## src/rtl/neureka_package.sv

```systemverilog
// rtl/neureka_package.sv - shared NEUREKA types and constants for the streamout sequencer
package neureka_package;

    localparam int NEUREKA_NR_PE        = 36;
    localparam int NEUREKA_PE_IDX_W     = $clog2(NEUREKA_NR_PE);
    localparam int NEUREKA_WORDS_PER_PE = 8;

    typedef enum logic [2:0] {
        IDLE   = 3'd0,
        CLEAR  = 3'd1,
        ARM    = 3'd2,
        STREAM = 3'd3,
        DONE   = 3'd4
    } streamout_seq_state_t;

    // Serializer/accumulator control bundle, sized for the default engine geometry
    typedef struct packed {
        logic [NEUREKA_NR_PE-1:0]    enable_accumulator;
        logic [NEUREKA_PE_IDX_W-1:0] last_pe;
        logic                        goto_streamout;
        logic                        clear_ser;
        logic [NEUREKA_PE_IDX_W:0]   ser_nb_streams;
        logic [NEUREKA_PE_IDX_W-1:0] ser_first;
    } ctrl_streamout_seq_t;

endpackage

```

## src/rtl/neureka_mask_scan.sv

```systemverilog
// rtl/neureka_mask_scan.sv - popcount, lowest and highest set index of a PE mask
module neureka_mask_scan #(
    parameter int NR_PE    = 36,
    parameter int PE_IDX_W = $clog2(NR_PE)
) (
    input  logic [NR_PE-1:0]    mask,
    output logic [PE_IDX_W:0]   count,
    output logic [PE_IDX_W-1:0] lowest,
    output logic [PE_IDX_W-1:0] highest
);

    localparam logic [PE_IDX_W:0] CNT_ONE = 1;

    // Upward scan leaves the highest index, downward scan leaves the lowest; all zero for an empty mask
    always_comb begin
        count   = '0;
        lowest  = '0;
        highest = '0;
        for (int i = 0; i < NR_PE; i++) begin
            if (mask[i]) begin
                count   = count + CNT_ONE;
                highest = PE_IDX_W'(i);
            end
        end
        for (int j = NR_PE - 1; j >= 0; j--) begin
            if (mask[j]) begin
                lowest = PE_IDX_W'(j);
            end
        end
    end

endmodule

```

## src/rtl/neureka_streamout_sequencer.sv

```systemverilog
// rtl/neureka_streamout_sequencer.sv - streamout phase sequencer; optional perf counters under NEUREKA_STREAMOUT_PERF_EN
module neureka_streamout_sequencer
    import neureka_package::*;
#(
    parameter int NR_PE        = NEUREKA_NR_PE,
    parameter int WORDS_PER_PE = NEUREKA_WORDS_PER_PE,
    parameter int PE_IDX_W     = $clog2(NR_PE)
) (
    input  logic                clk_i,
    input  logic                rst_ni,
    input  logic                clear_i,
    input  logic                start_i,
    input  logic [NR_PE-1:0]    pe_mask_i,
    output logic                start_ready_o,
    input  logic                store_valid_i,
    input  logic                store_ready_i,
    output logic [NR_PE-1:0]    enable_accumulator_o,
    output logic [PE_IDX_W-1:0] last_pe_o,
    output logic                goto_streamout_o,
    output logic                clear_ser_o,
    output logic [PE_IDX_W:0]   ser_nb_streams_o,
    output logic [PE_IDX_W-1:0] ser_first_o,
    output logic                busy_o,
    output logic                done_o
`ifdef NEUREKA_STREAMOUT_PERF_EN
    ,
    output logic [31:0]         perf_stall_cycles_o,
    output logic [31:0]         perf_total_cycles_o
`endif
);

    localparam int BEAT_W = (WORDS_PER_PE > 1) ? $clog2(WORDS_PER_PE) : 1;
    localparam logic [BEAT_W-1:0]   BEAT_LAST = BEAT_W'(WORDS_PER_PE - 1);
    localparam logic [BEAT_W-1:0]   BEAT_ONE  = 1;
    localparam logic [PE_IDX_W-1:0] PE_ONE    = 1;
    localparam logic [PE_IDX_W:0]   CNT_ONE   = 1;

    streamout_seq_state_t state;
    logic [BEAT_W-1:0]    beat_cnt;
    logic [PE_IDX_W-1:0]  pe_cnt;

    logic [PE_IDX_W:0]    scan_count;
    logic [PE_IDX_W-1:0]  scan_lowest;
    logic [PE_IDX_W-1:0]  scan_highest;
    logic                 handshake;
    logic                 last_beat;
    logic                 last_stream;

    neureka_mask_scan #(
        .NR_PE    (NR_PE),
        .PE_IDX_W (PE_IDX_W)
    ) i_mask_scan (
        .mask    (pe_mask_i),
        .count   (scan_count),
        .lowest  (scan_lowest),
        .highest (scan_highest)
    );

    assign handshake   = store_valid_i && store_ready_i;
    assign last_beat   = (beat_cnt == BEAT_LAST);
    assign last_stream = (({1'b0, pe_cnt} + CNT_ONE) == ser_nb_streams_o);

    // Sequencer FSM; every output is a register so the datapath sees glitch-free controls
    always_ff @(posedge clk_i or negedge rst_ni) begin
        if (!rst_ni) begin
            state                <= IDLE;
            beat_cnt             <= '0;
            pe_cnt               <= '0;
            start_ready_o        <= 1'b1;
            enable_accumulator_o <= '0;
            last_pe_o            <= '0;
            goto_streamout_o     <= 1'b0;
            clear_ser_o          <= 1'b0;
            ser_nb_streams_o     <= '0;
            ser_first_o          <= '0;
            busy_o               <= 1'b0;
            done_o               <= 1'b0;
        end else if (clear_i) begin
            state                <= IDLE;
            beat_cnt             <= '0;
            pe_cnt               <= '0;
            start_ready_o        <= 1'b1;
            enable_accumulator_o <= '0;
            last_pe_o            <= '0;
            goto_streamout_o     <= 1'b0;
            clear_ser_o          <= 1'b0;
            ser_nb_streams_o     <= '0;
            ser_first_o          <= '0;
            busy_o               <= 1'b0;
            done_o               <= 1'b0;
        end else begin
            case (state)
                IDLE: begin
                    done_o <= 1'b0;
                    if (start_i) begin
                        if (|pe_mask_i) begin
                            state                <= CLEAR;
                            enable_accumulator_o <= pe_mask_i;
                            last_pe_o            <= scan_highest;
                            ser_nb_streams_o     <= scan_count;
                            ser_first_o          <= scan_lowest;
                            clear_ser_o          <= 1'b1;
                            start_ready_o        <= 1'b0;
                            busy_o               <= 1'b1;
                        end else begin
                            // Nothing to drain: acknowledge immediately without touching the datapath
                            done_o <= 1'b1;
                        end
                    end
                end
                CLEAR: begin
                    clear_ser_o      <= 1'b0;
                    goto_streamout_o <= 1'b1;
                    state            <= ARM;
                end
                ARM: begin
                    goto_streamout_o <= 1'b0;
                    beat_cnt         <= '0;
                    pe_cnt           <= '0;
                    state            <= STREAM;
                end
                STREAM: begin
                    if (handshake) begin
                        if (last_beat) begin
                            beat_cnt <= '0;
                            if (last_stream) begin
                                pe_cnt               <= '0;
                                enable_accumulator_o <= '0;
                                done_o               <= 1'b1;
                                state                <= DONE;
                            end else begin
                                pe_cnt <= pe_cnt + PE_ONE;
                            end
                        end else begin
                            beat_cnt <= beat_cnt + BEAT_ONE;
                        end
                    end
                end
                DONE: begin
                    done_o           <= 1'b0;
                    start_ready_o    <= 1'b1;
                    busy_o           <= 1'b0;
                    last_pe_o        <= '0;
                    ser_nb_streams_o <= '0;
                    ser_first_o      <= '0;
                    state            <= IDLE;
                end
                default: begin
                    state <= IDLE;
                end
            endcase
        end
    end

`ifdef NEUREKA_STREAMOUT_PERF_EN
    // Saturating stall and occupancy counters, restarted on each accepted start and frozen in IDLE
    always_ff @(posedge clk_i or negedge rst_ni) begin
        if (!rst_ni) begin
            perf_stall_cycles_o <= '0;
            perf_total_cycles_o <= '0;
        end else if (clear_i) begin
            perf_stall_cycles_o <= '0;
            perf_total_cycles_o <= '0;
        end else if (state == IDLE) begin
            if (start_i) begin
                perf_stall_cycles_o <= '0;
                perf_total_cycles_o <= '0;
            end
        end else begin
            if (perf_total_cycles_o != '1) begin
                perf_total_cycles_o <= perf_total_cycles_o + 32'd1;
            end
            if ((state == STREAM) && store_valid_i && !store_ready_i &&
                (perf_stall_cycles_o != '1)) begin
                perf_stall_cycles_o <= perf_stall_cycles_o + 32'd1;
            end
        end
    end
`endif

endmodule
```

## config.mk

```make
export PLATFORM = ihp-sg13g2
export DESIGN_NAME = neureka_streamout_sequencer
export DESIGN_NICKNAME = d
export VERILOG_FILES = /design/src/rtl/neureka_package.sv /design/src/rtl/neureka_mask_scan.sv /design/src/rtl/neureka_streamout_sequencer.sv
export SDC_FILE = /design/constraint.sdc
export NUM_CORES = 1
export LEC_CHECK = 0
export BUFFER_PORTS_ARGS = -buffer_cell sg13g2_buf_1
export CAP_MARGIN = 20
export CORE_UTILIZATION = 45
export CTS_CLUSTER_SIZE = 4
export DETAILED_ROUTE_END_ITERATION = 16
export GPL_TIMING_DRIVEN = 0
export PLACE_DENSITY = 0.63
export SLEW_MARGIN = 20
export SYNTH_ARGS = -nofsm -noshare
export SYNTH_HDL_FRONTEND = slang
export SYNTH_SLANG_ARGS = --single-unit
```

## constraint.sdc

```tcl
create_clock -name clk_i -period 6.9 [get_ports clk_i]
set_input_delay 1.035 -clock clk_i [delete_from_list [all_inputs] [get_ports clk_i]]
set_output_delay 1.035 -clock clk_i [all_outputs]
set_load 0.1 [all_outputs]
```

# [Word level (Yosys, flattened, before mapping)]
# Cells that the tools add are included.
[word_totals] elab_cells=238 in_bits=42 output_inout_bits=60 regBits=72
[op_classes] reduce_logical=16 eq_ne=11 mux=161 add_sub_neg=38
[ops] cell="$mux 6" n=50
[ops] cell="$mux 7" n=38
[ops] cell="$add 7x1->7 const B" n=34
[ops] cell="$mux 36" n=6
[ops] cell="$mux 5" n=16
[ops] cell="$pmux 36 s2" n=1
[ops] cell="$mux 3" n=13
[ops] cell="$pmux 6 s2" n=3
[ops] cell="$reduce_or 36->1" n=1
[ops] cell="$mux 4" n=8
[ops] cell="$mux 1" n=16
[ops] cell="$ne 3x3->1 const B" n=5
[ops] cell="$reduce_bool 3->1" n=5
[ops] cell="$pmux 7 s2" n=1
[ops] cell="$pmux 3 s4" n=1
[ops] cell="$reduce_and 3->1" n=3
[ops] cell="$pmux 1 s2" n=4
[ops] cell="$add 6x1->7 const B" n=1
[ops] cell="$eq 7x7->1" n=1
[ops] cell="$add 6x1->6 const B" n=1
[ops] cell="$eq 3x2->1 const B" n=2
[ops] cell="$eq 3x3->1 const B" n=2
[ops] cell="$pmux 3 s2" n=1
[ops] cell="$reduce_and 6->1" n=1
[ops] cell="other kinds (11)" n=12

# [Logic depth before layout (Yosys ltp)]
# Gate-level depths: netlist of the first run.
[logic_depth] depth_word=75 ltp_mapped=24 mapped_depth_nobuf=18

# [Cells and area by module]
# From an unflattened synthesis of the first run, not the netlist that was laid out.
[unflattened] hier_cells=1073 hier_area_um2=13260.5
[modules_own_cells] mod="neureka_mask_scan" seq_area_each_um2=0.0 cells_each=697 n_inst=1 area_per_inst_um2=6915.9
[modules_own_cells] mod="neureka_streamout_sequencer" seq_area_each_um2=3527.2 cells_each=376 n_inst=1 area_per_inst_um2=6344.6

# [Least setup slack after synthesis of the first run]
# No wires, ideal clock.
[synth_timing] path_type="in2reg" start="in pe_mask_i[0]" end="reg ser_nb_streams_o[4]" path_buffers=5 setup_ns=0.124 arrival_ns=4.165 path_slack_ns=2.611 required_time_ns=6.776 cell_stages=23 path_cell_list="buf_2 xor2_1 xor2_1 a21o_1 buf_2 buf_1 a221oi_1 or4_1 or4_1 buf_1 nor4_1 nor4_2 buf_4 o21ai_1 inv_1 and4_1 nor4_2 mux2_1 nor2b_1 nor3_2 a221oi_1 nand4_1 nand3_1"
[synth_between] elab_chain_cells=75 elab_cells_between_ends=78 cone_classes="35 x add/sub; 1 x eq/ne; 40 x mux; 2 x reduce/logical"
[synth_lines] item="start, declared" line="neureka_streamout_sequencer.sv:13" rtl="input logic [NR_PE-1:0] pe_mask_i,"
[synth_lines] item="$mux 1" line="neureka_mask_scan.sv:20" rtl="if (mask[i]) begin"
[synth_lines] item="$add 1x1->2" line="neureka_mask_scan.sv:21" rtl="count = count + CNT_ONE;"
[synth_lines] item="$mux 7" line="neureka_mask_scan.sv:20"
[synth_lines] item="$add 7x1->7" line="neureka_mask_scan.sv:21"
[synth_lines] item="$mux 7" line="neureka_mask_scan.sv:20"
[synth_lines] item="$add 7x1->7" line="neureka_mask_scan.sv:21"
[synth_lines] item="$mux 7" line="neureka_mask_scan.sv:20"
[synth_lines] item="$add 7x1->7" line="neureka_mask_scan.sv:21"
[synth_lines] item="[59 not listed]"
[synth_lines] item="$add 7x1->7" line="neureka_mask_scan.sv:21"
[synth_lines] item="$mux 7" line="neureka_mask_scan.sv:20"
[synth_lines] item="$add 7x1->7" line="neureka_mask_scan.sv:21"
[synth_lines] item="$mux 7" line="neureka_mask_scan.sv:20"
[synth_lines] item="$mux 7" line="neureka_streamout_sequencer.sv:96" rtl="if (|pe_mask_i) begin"
[synth_lines] item="$mux 7" line="neureka_streamout_sequencer.sv:95" rtl="if (start_i) begin"
[synth_lines] item="$pmux 7 s2" line="neureka_streamout_sequencer.sv:92" rtl="case (state)"
[synth_lines] item="$mux 7" line="neureka_streamout_sequencer.sv:78" rtl="end else if (clear_i) begin"
[synth_lines] item="end signal, assigned" line="neureka_streamout_sequencer.sv:100" rtl="ser_nb_streams_o <= scan_count;"
[synth_lines] item="end, declared" line="neureka_streamout_sequencer.sv:21" rtl="output logic [PE_IDX_W:0] ser_nb_streams_o,"
# Several ways; a longest one is shown, not always the timed one. The select of a mux whose other input is x is not followed.
# A chain may end at the register's enable or synchronous reset.

# [Final worst setup path of the first run]
[layout_timing] start="in pe_mask_i[3]" end="reg ser_nb_streams_o[4]"
[layout_between] elab_chain_cells=69 elab_cells_between_ends=72 cone_classes="32 x add/sub; 1 x eq/ne; 37 x mux; 2 x reduce/logical"
[layout_lines] item="$mux 7" line="neureka_mask_scan.sv:20"
[layout_lines] item="$add 7x1->7" line="neureka_mask_scan.sv:21"
[layout_lines] item="$mux 7" line="neureka_mask_scan.sv:20"
[layout_lines] item="$add 7x1->7" line="neureka_mask_scan.sv:21"
[layout_lines] item="$mux 7" line="neureka_mask_scan.sv:20"
[layout_lines] item="$add 7x1->7" line="neureka_mask_scan.sv:21"
[layout_lines] item="$mux 7" line="neureka_mask_scan.sv:20"
[layout_lines] item="$add 7x1->7" line="neureka_mask_scan.sv:21"
[layout_lines] item="[53 not listed]"
[layout_lines] item="$add 7x1->7" line="neureka_mask_scan.sv:21"
[layout_lines] item="$mux 7" line="neureka_mask_scan.sv:20"
[layout_lines] item="$add 7x1->7" line="neureka_mask_scan.sv:21"
[layout_lines] item="$mux 7" line="neureka_mask_scan.sv:20"
[layout_lines] item="$mux 7" line="neureka_streamout_sequencer.sv:96"
[layout_lines] item="$mux 7" line="neureka_streamout_sequencer.sv:95"
[layout_lines] item="$pmux 7 s2" line="neureka_streamout_sequencer.sv:92"
[layout_lines] item="$mux 7" line="neureka_streamout_sequencer.sv:78"
# Several ways; a longest one is shown, not always the timed one. The select of a mux whose other input is x is not followed.

==> impl_summary.txt, run 1 <==
----------------------------------------------------
[Logic synthesis]
  Syn Std Cell Area ... 14400 um2
  Combinational family with the most area after synthesis ... simple AND/OR/NAND/NOR gates
  Post-synthesis compound-gate area fraction ... 0.215
  Count of different cell masters after synthesis ... 33
  Yosys top cell area share ... 0.242
  Leading cell type by number of instances after synthesis ... nand2_1
  Top FF cell, synth ... dfrbpq_1
  Net count after synthesis ... 1228
  Syn Inst Count ... 1186
  Synth area leaders ... dfrbpq_1, o21ai_1, nand2_1
  Sequential element share of the synthesized area ... 0.242
  Number of warnings printed during yosys synthesis ... 1
  Top cells by count, synth ... nand2_1, o21ai_1, buf_1
  Mean instance size in the synthesized netlist ... 12.1 um2
  Post-synthesis share of cell area spent on and, or, nand and nor gates ... 0.350
  Biggest area consumer among synthesized cells ... dfrbpq_1
  Post-synthesis mux area share ... 0.0291
  Synth Register Bits ... 71
  Area share of xor/xnor cells in the synthesized design ... 0.0678

[Timing]
  Final-report max-slew violation count ... 0
  Setup TNS ... 0 ns
  Highest clock rate ... around 0.19 GHz
  Maximum clock skew at final layout ... 0.00541 ns
  Setup repair after global routing missed its margin ... false
  Worst Max-Slew Pin Slew ... 0.788 ns
  Post-route minimum period ... 5.18 ns
  Hold Fails Final Rpt ... 0
  Ratio of final minimum period to clock period ... 0.750
  Max transition margin ... 0.686
  Final number of setup-violating endpoints ... 0
  Max-fanout violation count ... 1

[Worst setup path]
  Req. time, crit path ... 7.07 ns
  Largest delay share family, worst path ... buffers and inverters
  R2r worst-path depth ... 18
  Data arrival time at the worst-slack endpoint ... 5.35 ns
  Category of the worst setup path capture point ... flop
  FF-to-FF setup slack ... 4.42 ns
  Worst flop-to-flop path startpoint ... pe_cnt[0]
  Buf+Inv Stages, Crit Path ... 9
  Biggest cell delay along the critical path ... approximately 0.30 ns
  Reg-to-reg critical path endpoint ... enable_accumulator_o[33]
  Type of the setup path with the least slack ... in2reg
  Worst Setup Start Kind ... input port
  Slowest cell on crit path ... xor2_1
  Cell count along the critical path ... 27
  Critical path's most frequent cell ... buf_1
  Crit-path max FO ... 8

[Route]
  Drt pass-1 iters ... 5
  DRC violation count after routing ... 0
  Total routed wire length on the Metal2 layer ... 18700 um
  Wire per inst ... 27.7 um
  Detailed router's first-iteration violation count ... 642
  Length of routed Metal3 wiring ... 18000 um
  Vias post-DR ... 9398
  Remaining antenna violation count ... 0
  Vias/cell ... 6.79
  Total detailed-routing wirelength ... around 38000 um
  WL Metal4 ... 1680 um

[Cells and area]
  Synth-to-Final Area Change ... 14.3%
  Share of post-route cells with drive strength above 1 ... 0.0506
  Antenna diodes ... 0
  Layout fillers ... 1895
  Non-Filler Cell Area, Final ... 16400 um2
  Final standard cell utilization of the core ... 0.530
  Final Net Count ... between 1000 and 1500

[Clock network]
  Total CTS buffers ... 17
  Count of clock tree sinks ... between 70 and 80
  TritonCTS clock tree ... done
  Number of cells upsized or downsized after cts ... 0
  Clk Latency, worst-skew pair ... 0.30 ns
  Number of H-tree levels ... 4
  Clock-pin slew on the worst setup and hold paths ... 0.03 ns
  Count of hold buffers inserted by post-cts repair ... 0
  Clock tree root driver cell ... buf_8
  Post-CTS setup buffer count ... 0
  Clk buf depth ... 2

[Die]
  Io pins ... 102
  Die Area ... roughly 46000 um2
  Well-Tap Cells ... 0
  Starting density of the core ... 0.464
  Chip Height ... approximately 210 um
  Core Footprint ... roughly 31000 um2
  Cell Rows ... 46
  Die Width ... around 210 um

[Power]
  Switching power ... about 1.4 mW
  Leakage power summed over all cells ... 971 nW
  Share of total power in the clock network ... 0.160
  Net Sw Frac ... 0.464
  Sequential cell fraction of total power ... 0.252
  Combinational cell fraction of total power ... 0.588
  Pwr per Cell Area ... 190 nW/um2
  Internal power consumption ... around 1.7 mW
  Peak ir drop on the vdd network ... 7.74 mV

[Place]
  HPWL after detailed placement ... 31600 um
  Instance area after placement ... 15600 um2
  Port Buffers ... 73
  Final weighted congestion in routability-driven placement ... 0.470

[Min path]
  Number of cells on the worst hold path ... 2
  Hold Path Origin ... enable_accumulator_o[1]
  Worst Hold Class ... reg2reg
  Hold Path End ... enable_accumulator_o[1]

[Global route]
  Vias in the first global route ... 9317
  Largest net degree at the start of global routing ... 17
  Residual overflow from global routing ... 0
  Initial antenna violation count ... 0
  Global Route Usage Sum ... 0.111
  Wire length of the first global-routing pass ... between 60000 and 70000 um

[Run status]
  Status ... finished, violations left
  Violated checks ... max-fanout violations

[Job]
  Max-cap violations ... 0

----------------------------------------------------
sequential cells by signal, indices dropped and copies added, names as in the netlist:
| register | flops |
|---|---|
| goto_streamout_o | 1 |
| done_o | 1 |
| pe_cnt | 6 |
| ser_first_o | 6 |
| busy_o | 1 |
| ser_nb_streams_o | 6 |
| state | 3 |
| enable_accumulator_o | 36 |
| beat_cnt | 3 |
| start_ready_o | 1 |
| clear_ser_o | 1 |
| last_pe_o | 6 |
per-layer routing:
layer   track usage  up-vias  share of wire
Metal1            -     4675              -
Metal2        0.265     4358           0.49
Metal3        0.185      363           0.47
Metal4     0.000872        2          0.044
Metal5            0        -        0.00013
worst reg2reg max path, stage delays in order, from the launching register on:
cell,delay (ns)
dfrbpq_1,0.17
buf_1,0.14
nand3_1,0.11
buf_1,0.12
or2_1,0.12
buf_1,0.10
nor3_1,0.11
nor2_1,0.06
a21oi_1,0.08
a21oi_1,0.07
buf_1,0.08
buf_1,0.14
a21oi_1,0.19
nand3_1,0.11
buf_1,0.21
buf_1,0.19
buf_1,0.22
nand2_1,0.09
o21ai_1,0.05
cells by family after synthesis:
group	after synthesis
AO/OA/AOI/OAI	301
XOR/XNOR	67
buffers and inverters	176
flip-flops	71
multiplexers	23
other	1
AND/OR/NAND/NOR	547
through the flow:
| stage | worst slack [ns] | total power, mW | hold WS [ns] | instances |
|---|---|---|---|---|
| after global placement | 1.87 | 2.53 | 0.270 | 1259 |
| final | 1.72 | 3.11 | 0.279 | 1384 |
| after floorplan | 2.61 | 2.21 | 0.272 | 1186 |
| after global routing | 1.25 | 3.30 | 0.290 | 1384 |
| after detailed placement | 1.48 | 2.60 | 0.274 | 1358 |
| after CTS | 1.75 | 3.11 | 0.282 | 1384 |
cell type report:
type                            count  area [um2]  share of cell area
Sequential cell                    71        3480               0.212
Timing Repair Buffer              172        1250              0.0761
Buffer                            134        1140              0.0696
Tie cell                            1        7.26            0.000443
Clock buffer                       17         749              0.0457
Multi-Input combinational cell    938        9500               0.579
Clock inverter                      9        49.0             0.00299
Inverter                           42         229              0.0139
worst max path at each step:
stage,to,startpoint,slack (ns)
2_1_floorplan,ser_nb_streams_o[4],pe_mask_i[0],2.61
3_3_place_gp,ser_nb_streams_o[4],pe_mask_i[17],1.87
3_5_place_dp,ser_nb_streams_o[4],pe_mask_i[3],1.48
4_1_cts,ser_nb_streams_o[4],pe_mask_i[3],1.75
5_1_grt,ser_nb_streams_o[4],pe_mask_i[3],1.25
6_report,ser_nb_streams_o[4],pe_mask_i[3],1.72
placed cells by master (no fill, tap or decap), drive strengths merged, types with 23 or more instances in the layout:
cell,count
buf,323
nand2,148
o21ai,135
a21oi,90
nor2,77
dfrbpq,71
nor4,70
nand3,56
inv,51
xnor2,48
nand4,43
a221oi,41
nor3,38
and2,26
a21o,25
mux2,23
power groups by stage:
stage                     sequential [mW]  clock (mW)  combinational, mW
after CTS                           0.784       0.502               1.82
after global routing                0.792       0.519               1.99
after floorplan                      1.17           0               1.04
after global placement              0.789           0               1.74
after detailed placement            0.789           0               1.81
final                               0.783       0.498               1.83
(Power assumes the default switching activity.)
==> run 2, diff against run 1 <==
Clock period 6.9 ns to 5 ns, I/O delays scaled along.
==> impl_summary.txt, run 2 (synthesized netlist as in run 1, its figures left out) <==
----------------------------------------------------
[Global route]
  Global Route Usage Sum ... 0.111 (unchanged)
  Residual overflow from global routing ... 0 (unchanged)
  Wire length of the first global-routing pass ... 60200 um (unchanged)
  Largest net degree at the start of global routing ... 17 (unchanged)
  Initial antenna violation count ... 0 (unchanged)
  Vias in the first global route ... 9317 (unchanged)

[Die]
  Die Width ... 214 um (unchanged)
  Cell Rows ... 46 (unchanged)
  Well-Tap Cells ... 0 (unchanged)
  Starting density of the core ... 0.464 (unchanged)
  Core Footprint ... 31000 um2 (unchanged)
  Die Area ... 45600 um2 (unchanged)
  Chip Height ... 214 um (unchanged)
  Io pins ... 102 (unchanged)

[Clock network]
  Clock tree root driver cell ... buf_8 (unchanged)
  Clock-pin slew on the worst setup and hold paths ... 0.03 ns (about the same)
  Clk buf depth ... 2 (unchanged)
  TritonCTS clock tree ... done (unchanged)
  Clk Latency, worst-skew pair ... 0.29 ns (was 0.30 ns)
  Number of H-tree levels ... 4 (unchanged)
  Total CTS buffers ... 17 (unchanged)
  Count of clock tree sinks ... 71 (unchanged)
  Count of hold buffers inserted by post-cts repair ... 0 (unchanged)

[Worst setup path]
  Req. time, crit path ... 5.17 ns (was 7.07 ns)
  Data arrival time at the worst-slack endpoint ... 4.78 ns (was 5.35 ns)
  Category of the worst setup path capture point ... flop (unchanged)
  Crit-path max FO ... 8 (unchanged)
  Worst Setup Start Kind ... input port (unchanged)
  Biggest cell delay along the critical path ... 0.33 ns (was 0.30 ns)
  Critical path's most frequent cell ... xnor2_1 (was buf_1)
  Slowest cell on crit path ... xor2_1 (unchanged)
  R2r worst-path depth ... 18 (unchanged)
  Type of the setup path with the least slack ... in2reg (unchanged)

[Place]
  Port Buffers ... 73 (unchanged)
  Final weighted congestion in routability-driven placement ... 0.470 (unchanged)
  Post-placement setup slack ... -0.138 ns (was 1.48 ns)
  Placed Instances ... 1358 (unchanged)
  HPWL after detailed placement ... 31600 um (unchanged)

[Cells and area]
  Max FFs per register ... 36 (unchanged)
  Share of post-route cells with drive strength above 1 ... 0.0551 (was 0.0506)
  Synth-to-Final Area Change ... 15.2% (was 14.3%)
  Most common cell after layout, fill and taps aside ... buf_1 (unchanged)
  Antenna diodes ... 0 (unchanged)
  Register Area ... 3480 um2 (unchanged)
  Final instance count without filler cells ... 1398 (was 1384)
  Final standard cell utilization of the core ... 0.534 (was 0.530)
  Register name with the most flops ... enable_accumulator_o (unchanged)
  Final Net Count ... 1433 (was 1419)
  Layout fillers ... 1891 (was 1895)
  Area of the multi-input gates ... 9520 um2 (was 9500 um2)
  Leading cell types in the layout, fill and taps excluded ... buf_1, nand2_1, o21ai_1 (unchanged)

[Min path]
  Worst Hold Class ... reg2reg (unchanged)
  Number of cells on the worst hold path ... 2 (unchanged)

[Run status]
  Status ... finished, violations left (unchanged)
  Violated checks ... max-fanout violations (unchanged)

[Timing]
  Setup TNS ... 0 ns (unchanged)
  Highest clock rate ... between 0.2 and 0.25 GHz
  Max transition margin ... 0.709 (was 0.686)
  Final setup slack of the worst path ... 0.392 ns (was 1.72 ns)
  Ratio of final minimum period to clock period ... 0.922
  Final-report max-slew violation count ... 0 (unchanged)
  Setup repair after global routing missed its margin ... false (unchanged)
  Post-route minimum period ... between 4 and 5 ns
  Max-fanout violation count ... 1 (unchanged)
  Maximum clock skew at final layout ... 0.00427 ns (was 0.00541 ns)
  Final number of setup-violating endpoints ... 0 (unchanged)
  Worst Max-Slew Pin Slew ... 0.729 ns (was 0.788 ns)
  Hold Fails Final Rpt ... 0 (unchanged)

[Route]
  Wire per inst ... 27.6 um (was 27.7 um)
  Total detailed-routing wirelength ... 38500 um (was 38400 um)
  DRC violation count after routing ... 0 (unchanged)
  Drt pass-1 iters ... 5 (unchanged)
  Vias/cell ... 6.71 (was 6.79)
  Remaining antenna violation count ... 0 (unchanged)
  Detailed router's first-iteration violation count ... 656 (was 642)
  Vias post-DR ... 9377 (was 9398)

[Power]
  Leakage power summed over all cells ... 963 nW (was 971 nW)
  Pwr per Cell Area ... 262 nW/um2 (was 190 nW/um2)
  Final Power ... 4.33 mW (was 3.11 mW)
  Peak ir drop on the vdd network ... 10.7 mV (was 7.74 mV)

[Job]
  Max-cap violations ... 0 (unchanged)

----------------------------------------------------
==> run 2: cell types whose count changed in the layout (fill, tap and decap cells not counted) <==
cell,delta
nor4_2,+1
nor3_2,+2
buf_2,+4
nor3_1,-2
buf_1,+10
nor4_1,-1
==> run 2: stage by stage <==
step                      hold WS (ns)  area [um2]
final                            0.279       16500
after global routing             0.290       16500
after CTS                        0.282       16400
after global placement           0.270       14900
after detailed placement         0.274       15600
after floorplan                  0.272       14400
==> run 2: path summary, 6_finish.rpt <==
kind,from,endpoint,slack (ns)
min in group asynchronous,rst_ni,ser_nb_streams_o[5],0.85
worst min-delay path,enable_accumulator_o[1],enable_accumulator_o[1],0.28
worst max register to register,pe_cnt[0],enable_accumulator_o[33],2.50
max in group asynchronous,rst_ni,enable_accumulator_o[6],3.46
worst min register to register,enable_accumulator_o[1],enable_accumulator_o[1],0.28
worst max-delay path,pe_mask_i[0],ser_nb_streams_o[4],0.39
==> run 2: cell type report <==
type                    count  share of cell area
plain buffers             134              0.0690
clock buffers              17              0.0453
clock inverters             9             0.00296
inverters                  42              0.0138
multi-input cells         938               0.576
flip-flops and latches     71               0.210
tie cells                   1            0.000439
repair buffers            186              0.0821
==> run 2: worst max-delay path, delay by kind of cell <==
family / cells / cell delay (ns)
xor gates and xnor gates: 7 / 1.34
buffers and inverters: 8 / 1.08
and+or+nand+nor: 5 / 0.70
AOI/OAI and AO/OA: 5 / 0.70
muxes: 1 / 0.20
==> run 2: power by group <==
| group | internal (mW) | switching, mW |
|---|---|---|
| Clock | 0.483 | 0.203 |
| Sequential | 1.01 | 0.0663 |
| Combinational | 0.823 | 1.74 |
| Total | 2.32 | 2.01 |
==> run 2: per-layer routing <==
metal / share of wire / GRT usage / wire (um) / up-vias
Metal1: - / - / - / 4704
Metal2: 0.49 / 0.265 / 19000 / 4358
Metal3: 0.47 / 0.185 / 17900 / 310
Metal4: 0.039 / 0.000872 / 1500 / 5
Metal5: 0.0013 / 0 / 51 / -
==> run 2: timing repair <==
item,CTS,global route
gates resized for setup,0,4
endpoints found under the setup margin,0,4
setup buffers,0,14
